## config.mk

```make
export PLATFORM = asap7
export DESIGN_NAME = program_scheduler
export DESIGN_NICKNAME = d
export VERILOG_FILES = /design/src/rtl/program_scheduler.sv
export SDC_FILE = /design/constraint.sdc
export NUM_CORES = 1
export LEC_CHECK = 0
export ABC_AREA = 1
export BUFFER_PORTS_ARGS = -buffer_cell BUFx3_ASAP7_75t_R
export CAP_MARGIN = 25
export CORE_MARGIN = 1
export CORE_UTILIZATION = 30
export CORNER = BC
export DETAILED_ROUTE_END_ITERATION = 8
export SLEW_MARGIN = 10
export SYNTH_ARGS = -nofsm -noshare
export SYNTH_HDL_FRONTEND = slang
export SYNTH_SLANG_ARGS = --single-unit
```

## constraint.sdc

```tcl
# times in ps, capacitances in fF
create_clock -name clock -period 470 [get_ports clock]
set_input_delay 23.5 -clock clock [delete_from_list [all_inputs] [get_ports clock]]
set_output_delay 23.5 -clock clock [all_outputs]
set_load 2 [all_outputs]
```

## src/rtl/program_scheduler.sv

```systemverilog
// Round-robin multiprogramming scheduler: keeps a PC per program slot, counts an
// instruction quantum and drives the CPU PC reload when the running program is switched.
module program_scheduler #(
  parameter int N_PROG          = 4,
  parameter int PC_W            = 32,
  parameter int Q_W             = 16,
  parameter int DEFAULT_QUANTUM = 100,
  localparam int ID_W           = $clog2(N_PROG)
) (
  input  logic              clock,
  input  logic              reset,
  input  logic              start,
  input  logic              base_we,
  input  logic [ID_W-1:0]   base_idx,
  input  logic [PC_W-1:0]   base_pc,
  input  logic              quantum_we,
  input  logic [Q_W-1:0]    quantum_in,
  input  logic              instr_step,
  input  logic [PC_W-1:0]   pc_now,
  input  logic              yield,
  input  logic              end_prog,
  output logic              hold,
  output logic              pc_load_en,
  output logic [PC_W-1:0]   pc_load_val,
  output logic              change_program,
  output logic [ID_W-1:0]   cur_prog,
  output logic [N_PROG-1:0] active_mask,
  output logic [Q_W-1:0]    quantum_left,
  output logic              all_done,
  output logic [2:0]        state_dbg
);

  typedef enum logic [2:0] {
    IDLE   = 3'd0,
    SELECT = 3'd1,
    LOAD   = 3'd2,
    RUN    = 3'd3,
    SAVE   = 3'd4,
    DONE   = 3'd5
  } state_t;

  state_t            state;
  logic [PC_W-1:0]   tab [N_PROG];
  logic [Q_W-1:0]    quantum_reg;
  logic [ID_W-1:0]   sel;
  logic              first_pick;
  logic              found;
  logic [ID_W-1:0]   found_idx;
  logic              base_ok;

  assign state_dbg = state;
  assign base_ok   = base_we && (int'(base_idx) < N_PROG);

  // Search order starts after cur_prog and wraps, cur_prog itself last; the very first
  // pick after start behaves as if slot N_PROG-1 had been running, so slot 0 comes first.
  always_comb begin
    int base_i;
    int j;
    logic [ID_W-1:0] jj;
    found     = 1'b0;
    found_idx = '0;
    base_i    = first_pick ? N_PROG - 1 : int'(cur_prog);
    j         = 0;
    jj        = '0;
    for (int k = N_PROG; k >= 1; k--) begin
      j = base_i + k;
      if (j >= N_PROG) j = j - N_PROG;
      jj = ID_W'(j);
      if (active_mask[jj]) begin
        found     = 1'b1;
        found_idx = jj;
      end
    end
  end

  always_ff @(posedge clock) begin
    if (reset) begin
      state          <= IDLE;
      for (int i = 0; i < N_PROG; i++) tab[i] <= '0;
      quantum_reg    <= Q_W'(DEFAULT_QUANTUM);
      quantum_left   <= '0;
      sel            <= '0;
      cur_prog       <= '0;
      first_pick     <= 1'b0;
      active_mask    <= '0;
      hold           <= 1'b0;
      pc_load_en     <= 1'b0;
      pc_load_val    <= '0;
      change_program <= 1'b0;
      all_done       <= 1'b0;
    end else begin
      pc_load_en     <= 1'b0;
      change_program <= 1'b0;
      case (state)
        IDLE: begin
          if (start && |active_mask) begin
            state      <= SELECT;
            hold       <= 1'b1;
            first_pick <= 1'b1;
          end
        end
        SELECT: begin
          first_pick <= 1'b0;
          if (found) begin
            state          <= LOAD;
            sel            <= found_idx;
            pc_load_en     <= 1'b1;
            change_program <= 1'b1;
            pc_load_val    <= tab[found_idx];
          end else begin
            state    <= DONE;
            hold     <= 1'b0;
            all_done <= 1'b1;
          end
        end
        LOAD: begin
          cur_prog     <= sel;
          quantum_left <= quantum_reg;
          state        <= RUN;
          hold         <= 1'b0;
        end
        RUN: begin
          if (instr_step && quantum_left != '0) quantum_left <= quantum_left - 1'b1;
          // A zero quantum never reaches 1, so preemption is disabled without a separate flag.
          if (end_prog) begin
            active_mask[cur_prog] <= 1'b0;
            state                 <= SELECT;
            hold                  <= 1'b1;
          end else if (yield || (instr_step && quantum_left == Q_W'(1))) begin
            state <= SAVE;
            hold  <= 1'b1;
          end
        end
        SAVE: begin
          tab[cur_prog] <= pc_now;
          state         <= SELECT;
        end
        DONE: begin
          if (base_ok) begin
            state    <= IDLE;
            all_done <= 1'b0;
          end
        end
        default: begin
          state <= IDLE;
          hold  <= 1'b0;
        end
      endcase
      if (quantum_we) quantum_reg <= quantum_in;
      // Placed last so a same-cycle slot write beats both the SAVE and the end_prog clear.
      if (base_ok) begin
        tab[base_idx]         <= base_pc;
        active_mask[base_idx] <= 1'b1;
      end
    end
  end

endmodule

```

; ---- After elaboration in Yosys (flattened, before gate mapping)
; Memory sizes are Yosys's and may differ from the RTL's. A register that Yosys moved wholly into a read port is not among the register bits.
; Cells that the tools add are included.
[classes]
add_sub_neg = 9
multipliers = 0
shifts = 0
muxes = 61
n_reduce_logical = 22
order_cmp = 12
n_div = 0
n_bitwise = 5
eq_ne = 11
[ops]
columns = op, count
row1 = 32-bit two-way mux, 2
row2 = 32-bit OR reduction, 2
row3 = 16-bit one-hot mux with 2 select lines, 1
row4 = 1-bit two-way mux, 27
row5 = 2-bit two-way mux, 11
row6 = "2-bit by 3-bit less-than comparator with 1-bit output, second input constant", 6
row7 = 3-bit one-hot mux with 6 select lines, 1
row8 = "16-bit by 1-bit == test with 1-bit output, second input constant", 1
row9 = 16-bit two-way mux, 1
row10 = 4-bit two-way mux, 4
row11 = 16-bit nonzero test, 1
row12 = "16-bit by 1-bit subtractor with 16-bit output, second input constant", 1
row13 = 3-bit two-way mux, 5
row14 = "3-bit >= comparator, second input constant", 3
row15 = 1-bit binary-select mux with 2-bit select, 4
row16 = "2-bit != test, second input constant", 4
row17 = "2-bit by 1-bit subtractor with 2-bit output, second input constant", 4
row18 = "2-bit by 2-bit adder with 3-bit output, second input constant", 2
row19 = "3-bit by 2-bit == test with 1-bit output, second input constant", 2
row20 = "3-bit == test, second input constant", 2
row21 = 2-bit AND reduction, 3
row22 = 3-bit AND reduction, 2
row23 = 2-bit nonzero test, 3
row24 = 1-bit logical AND, 5
row25 = other kinds (18), 23
[word_totals]
out_inout_bits = 61
register_bits = 47
word_cells = 131
latchBits = 0
ram_bits = 128
romBits = 0
in_bits = 90
mem_count = 1
[mem_list]
columns = memory, depth, word_bits, read_ports, rd_clocked_by_memory_dff, wr, line
row1 = tab, 4, 32, 1, 1, 4, 43  ; logic [PC_W-1:0] tab [N_PROG];

; ---- Longest topological paths before layout
[depth]
word_depth = 12
depth_mapped = 14

; ---- Least setup slack after synthesis
; Ideal clock, no wire load.
[synth_path]
path_kind = reg-to-reg
start = register first_pick
end = register pc_load_val[0] (read register of tab)
setup_slack_ps = 215.3
arrival_time_ps = 240.0
stages_incl_launch_ff = 13
required_time_ps = 455.3
setup_ps = 14.7
n_path_buf = 2
path_cell_list = DFFHQNx1 -> BUFx6f -> NAND2x2 -> XOR2x2 -> NOR2x1 -> NOR2x1 -> OAI21x1 -> NAND2x2 -> BUFx2 -> NAND3x1 -> AOI21x1 -> NOR2x1 -> AOI21x1
[synth_via]
elab_chain_len = 11
elab_cells_between_ends = 34
cone_classes = add/sub: 8 / order compare: 4 / mux: 21 / reduce/logical: 1
[synth_rtl]
columns = item, line
row1 = start: declaration, 46  ; logic first_pick;
row2 = start signal: assignment, 84  ; first_pick <= 1'b0;
row3 = start signal: assignment, 99  ; first_pick <= 1'b1;
row4 = start signal: assignment, 103  ; first_pick <= 1'b0;
row5 = 2-bit two-way mux (*), 62  ; base_i = first_pick ? N_PROG - 1 : int'(cur_prog);
row6 = 2-bit by 3-bit adder with 4-bit output, 66  ; j = base_i + k;
row7 = 4-bit by 3-bit >= comparator with 1-bit output or 2-bit by 1-bit subtractor with 2-bit output (tied branches), 67  ; if (j >= N_PROG) j = j - N_PROG;
row8 = 2-bit two-way mux, 67
row9 = 1-bit binary-select mux with 2-bit select, 69  ; if (active_mask[jj]) begin
row10 = 1-bit two-way mux (implied by the code), 69
row11 = 1-bit two-way mux (4 in a row), 69
row12 = 2-bit AND reduction (no source line), -
row13 = end: declaration, 24  ; output logic [PC_W-1:0] pc_load_val,
; Every way passes the cells marked *; elsewhere a longest branch is shown, timed or not. The select of a mux whose other input is x is not followed.
; A chain may end at the register's enable or synchronous reset.

; ---- Worst setup path after layout
[layout_path]
start = register first_pick
end = register pc_load_val[10] (read register of tab)
; The elaborated chain is that of the path after synthesis.

==> key figures <==
Finish
  – Top reg by flops: tab
  – # fillers: 2816
  – Final #Nets: 1862
  – Post-Layout Cell Count: 1956
  – Summed area of non-filler cells in the final layout: 213 µm²
  – Sequential cell area: 60.4 µm²
  – Antenna Diode Count: 0
  – Area of the multi-input gates: 96.5 µm²
  – Number of flip-flops in the largest register: 128
  – Area delta synth->final: 21.0%
  – Proportion of layout cells with a drive suffix above 1: 0.315
  – Registers with the highest flip-flop counts: tab: 128 flops, pc_load_val: 32 flops

Hold path
  – Number of instances on the worst hold path: 4
  – Worst Hold Class: input port to flip-flop
  – Min-delay src: quantum_in[15]

Detailed routing
  – Max layer used: M5
  – Total wire length: 4890 µm
  – Router iterations before antenna repair: 4
  – DR DRC count: 0
  – Vias per inst: 7.42
  – M3 wirelength from detailed routing: 2450 µm
  – DR WL/cell: 2.50 µm
  – Vias post-DR: 14500
  – Sum of M4 wire segment lengths after detailed routing: 415 µm
  – Count of routing violations after the opening detailed-route iteration: 405
  – Remaining antenna violation count after routing: 0
  – M2 layer wirelength in the final routing: 1850 µm

Pwr
  – Worst VDD drop: 3980 µV
  – Post-layout power: 2.10 mW
  – Total power divided by cell area: 9830 mW/mm²
  – Leakage power of the design: 131 nW

GRT
  – First-pass GRT wire length: 7390 µm
  – Largest net degree at the start of global routing: 65
  – Number of global-route vias before repair: 13600
  – Total grt overflow: 0
  – Global-route total usage across every layer: 0.0835

Die
  – Initial Utilization: 0.303
  – Area inside the core boundary: 581 µm²
  – Die span in y: 26.2 µm
  – Count of boundary I/O pins: 151
  – FP Rows: 89
  – Area of the die: 688 µm²
  – Overall die width: 26.2 µm

Critical path
  – Slowest cell on the critical path: DFFHQNx1_ASAP7_75t_R
  – Stages on the worst setup path: 11
  – Worst setup EP type: flip-flop
  – Cell class contributing the biggest share of worst-path delay: simple AND/OR/NAND/NOR gates
  – Startpoint of the worst setup timing path: first_pick
  – Worst Setup Path Type: flip-flop to flip-flop
  – CP bufs+invs: 1
  – Critical register-to-register path startpoint: first_pick
  – Data required time of the worst path: 519 ps
  – Worst endpoint data arrival time: 422 ps
  – Peak fanout along the critical path: 24
  – R2r setup slk: 97 ps
  – Worst r2r path cells: 11
  – Sort of element at the start of the critical path: flip-flop
  – Max stage delay on crit path: 75 ps
  – Worst path cell trace: NAND2x2 > XOR2x2 > NOR2x1 > NOR2x1 > OAI21x1 > NAND2x2 > BUFx6f > NAND3x1 > AOI21x1 > NOR2x1 > AOI21x1
  – Most used cell along the critical path: NOR2x1_ASAP7_75t_R

STA
  – Number of pins exceeding their max-slew limit in the final report: 0
  – Count of final setup violators: 0
  – Upper clock frequency limit: 2680 MHz
  – Fin. Hold Viols: 0
  – Final sum of negative setup slack: 0 ps
  – Final period util: 0.794
  – Final worst clock skew: 10.1 ps
  – Setup repair after global routing missed its margin: no
  – Clock period minus worst slack: 373 ps
  – Actual slew at the worst max-slew pin: 200 ps
  – Relative slew margins: 0.377
  – Crit path setup slack, layout: 96.6 ps

Yosys
  – Post-synthesis cell area: 176 µm²
  – Simple-gate area share of the yosys netlist: 0.224
  – Complex-gate fraction of the synthesized area: 0.317
  – Combinational family with the most area after synthesis: compound AO/OA/AOI/OAI gates
  – Mean cell area of the mapped netlist: 0.122 µm²
  – Number of cells produced by synthesis: 1439
  – Post-synthesis sequential area ratio: 0.343
  – Count of unique library cells instantiated by Yosys: 28
  – Synth Net Count: 1529
  – Number of warning messages in the yosys log: 1
  – Total of flip-flops plus latches after synthesis: 207
  – Adder-Cell Fraction of Synth Area: 0
  – Fraction of synthesized cell area in xor and xnor cells: 0.00546

Clocking
  – Clock-pin slew on the worst setup and hold paths: 26 ps
  – Max Buffers Root-to-Sink: 3
  – Clock network latency to the later pin of the worst-skew pair: 67 ps
  – Number of CTS-inserted buffers: 13
  – H-tree lvl count: 1
  – Root buf cell: BUFx8_ASAP7_75t_R
  – CTS sink cnt: 207
  – CTS tree: done
  – Number of cells upsized or downsized after cts: 0

Placed design
  – Total of buffers placed on input and output ports: 150
  – # placed instances: 1679
  – Weighted congestion at the end of routability-driven global placement: 0.557
  – Final HPWL from detailed placement: 3150 µm
  – Post-Place Worst Slack: 112 ps
  – Cell area reported after detailed placement: 189 µm²

Flow run
  – Max-cap violations: 0

Outcome
  – Outcome: finished clean
cell usage in the layout (no fill, tap or decap), types with 64 or more instances in the layout:
cell type             count
BUFx3_ASAP7_75t_R       166
BUFx2_ASAP7_75t_R       256
AND3x1_ASAP7_75t_R       81
OAI21x1_ASAP7_75t_R      78
NAND2x1_ASAP7_75t_R      73
NOR2x1_ASAP7_75t_R      138
AO21x1_ASAP7_75t_R       64
AO221x1_ASAP7_75t_R      96
DFFHQNx1_ASAP7_75t_R    207
AOI21x1_ASAP7_75t_R     121
INVx1_ASAP7_75t_R       247
cells by family after synthesis:
group / after synthesis
buf+inv: 362
compound gates: 469
simple gates: 395
flops: 207
xor+xnor: 6
synthesized netlist by cell type (all sizes together):
cell    count  area [µm²]
NAND3      62        9.94
NAND2      77        6.91
BUF       111        8.46
AO221      96        14.0
AND3       81        7.09
AO32        1       0.117
AOI22      33        4.81
OR4         2       0.204
AOI211      2       0.350
OA211      12        1.40
OR2         1      0.0875
OAI21      78        9.10
AND5        1       0.117
AND2       18        1.57
XOR2        6       0.962
AO21       64        5.60
NOR2      141        12.3
AOI21     121        14.1
INV       251        11.0
DFFHQN    207        60.4
OR3         3       0.262
AND4        4       0.408
OR5         5       0.583
OA21       62        6.33
path summary, 6_finish.rpt:
kind,endpoint
min reg2reg,tab[3][3]
max reg2reg,pc_load_val[10]
min,quantum_reg[15]
max,pc_load_val[10]
stage by stage:
step / utilization / hold WS (ps)
detailed placement: 0.325 / 35.4
floorplan: - / 27.0
global route: 0.367 / 0.102
global placement: 0.324 / 34.9
finish: 0.367 / 1.96
CTS: 0.365 / 0.0472
layout make-up:
| type | count | share of cell area |
|---|---|---|
| inverter | 251 | 0.0518 |
| tap | 178 | 0.0244 |
| clock buffer | 18 | 0.0224 |
| clock inverter | 3 | 0.00253 |
| sequential | 207 | 0.283 |
| timing repair buffer | 429 | 0.163 |
| multi-input combinational | 870 | 0.453 |
worst min-delay path, stage by stage:
cell and delay (ps):
BUFx2_ASAP7_75t_R 10, BUFx3_ASAP7_75t_R 11, BUFx2_ASAP7_75t_R 12, OA211x2_ASAP7_75t_R 21
power breakdown:
group | leakage [nW] | switching, mW | internal, mW
clock | 4.99 | 0.254 | 0.291
sequential | 33.6 | 0.0443 | 0.739
combinational | 92.3 | 0.478 | 0.289
routing by layer:
metal,GRT usage,up-vias
M3,0.179,889
M5,0.0212,0
M2,0.189,7972
M4,0.0135,140
M6,0,0
M7,0,-
M1,-,5511
repair_timing:
action / in CTS / in global routing
hold buffers: 249 / 5
setup buffers: 0 / 0
endpoints found under the hold margin: 157 / 5
Note: power is estimated with default switching activity, not from simulation.
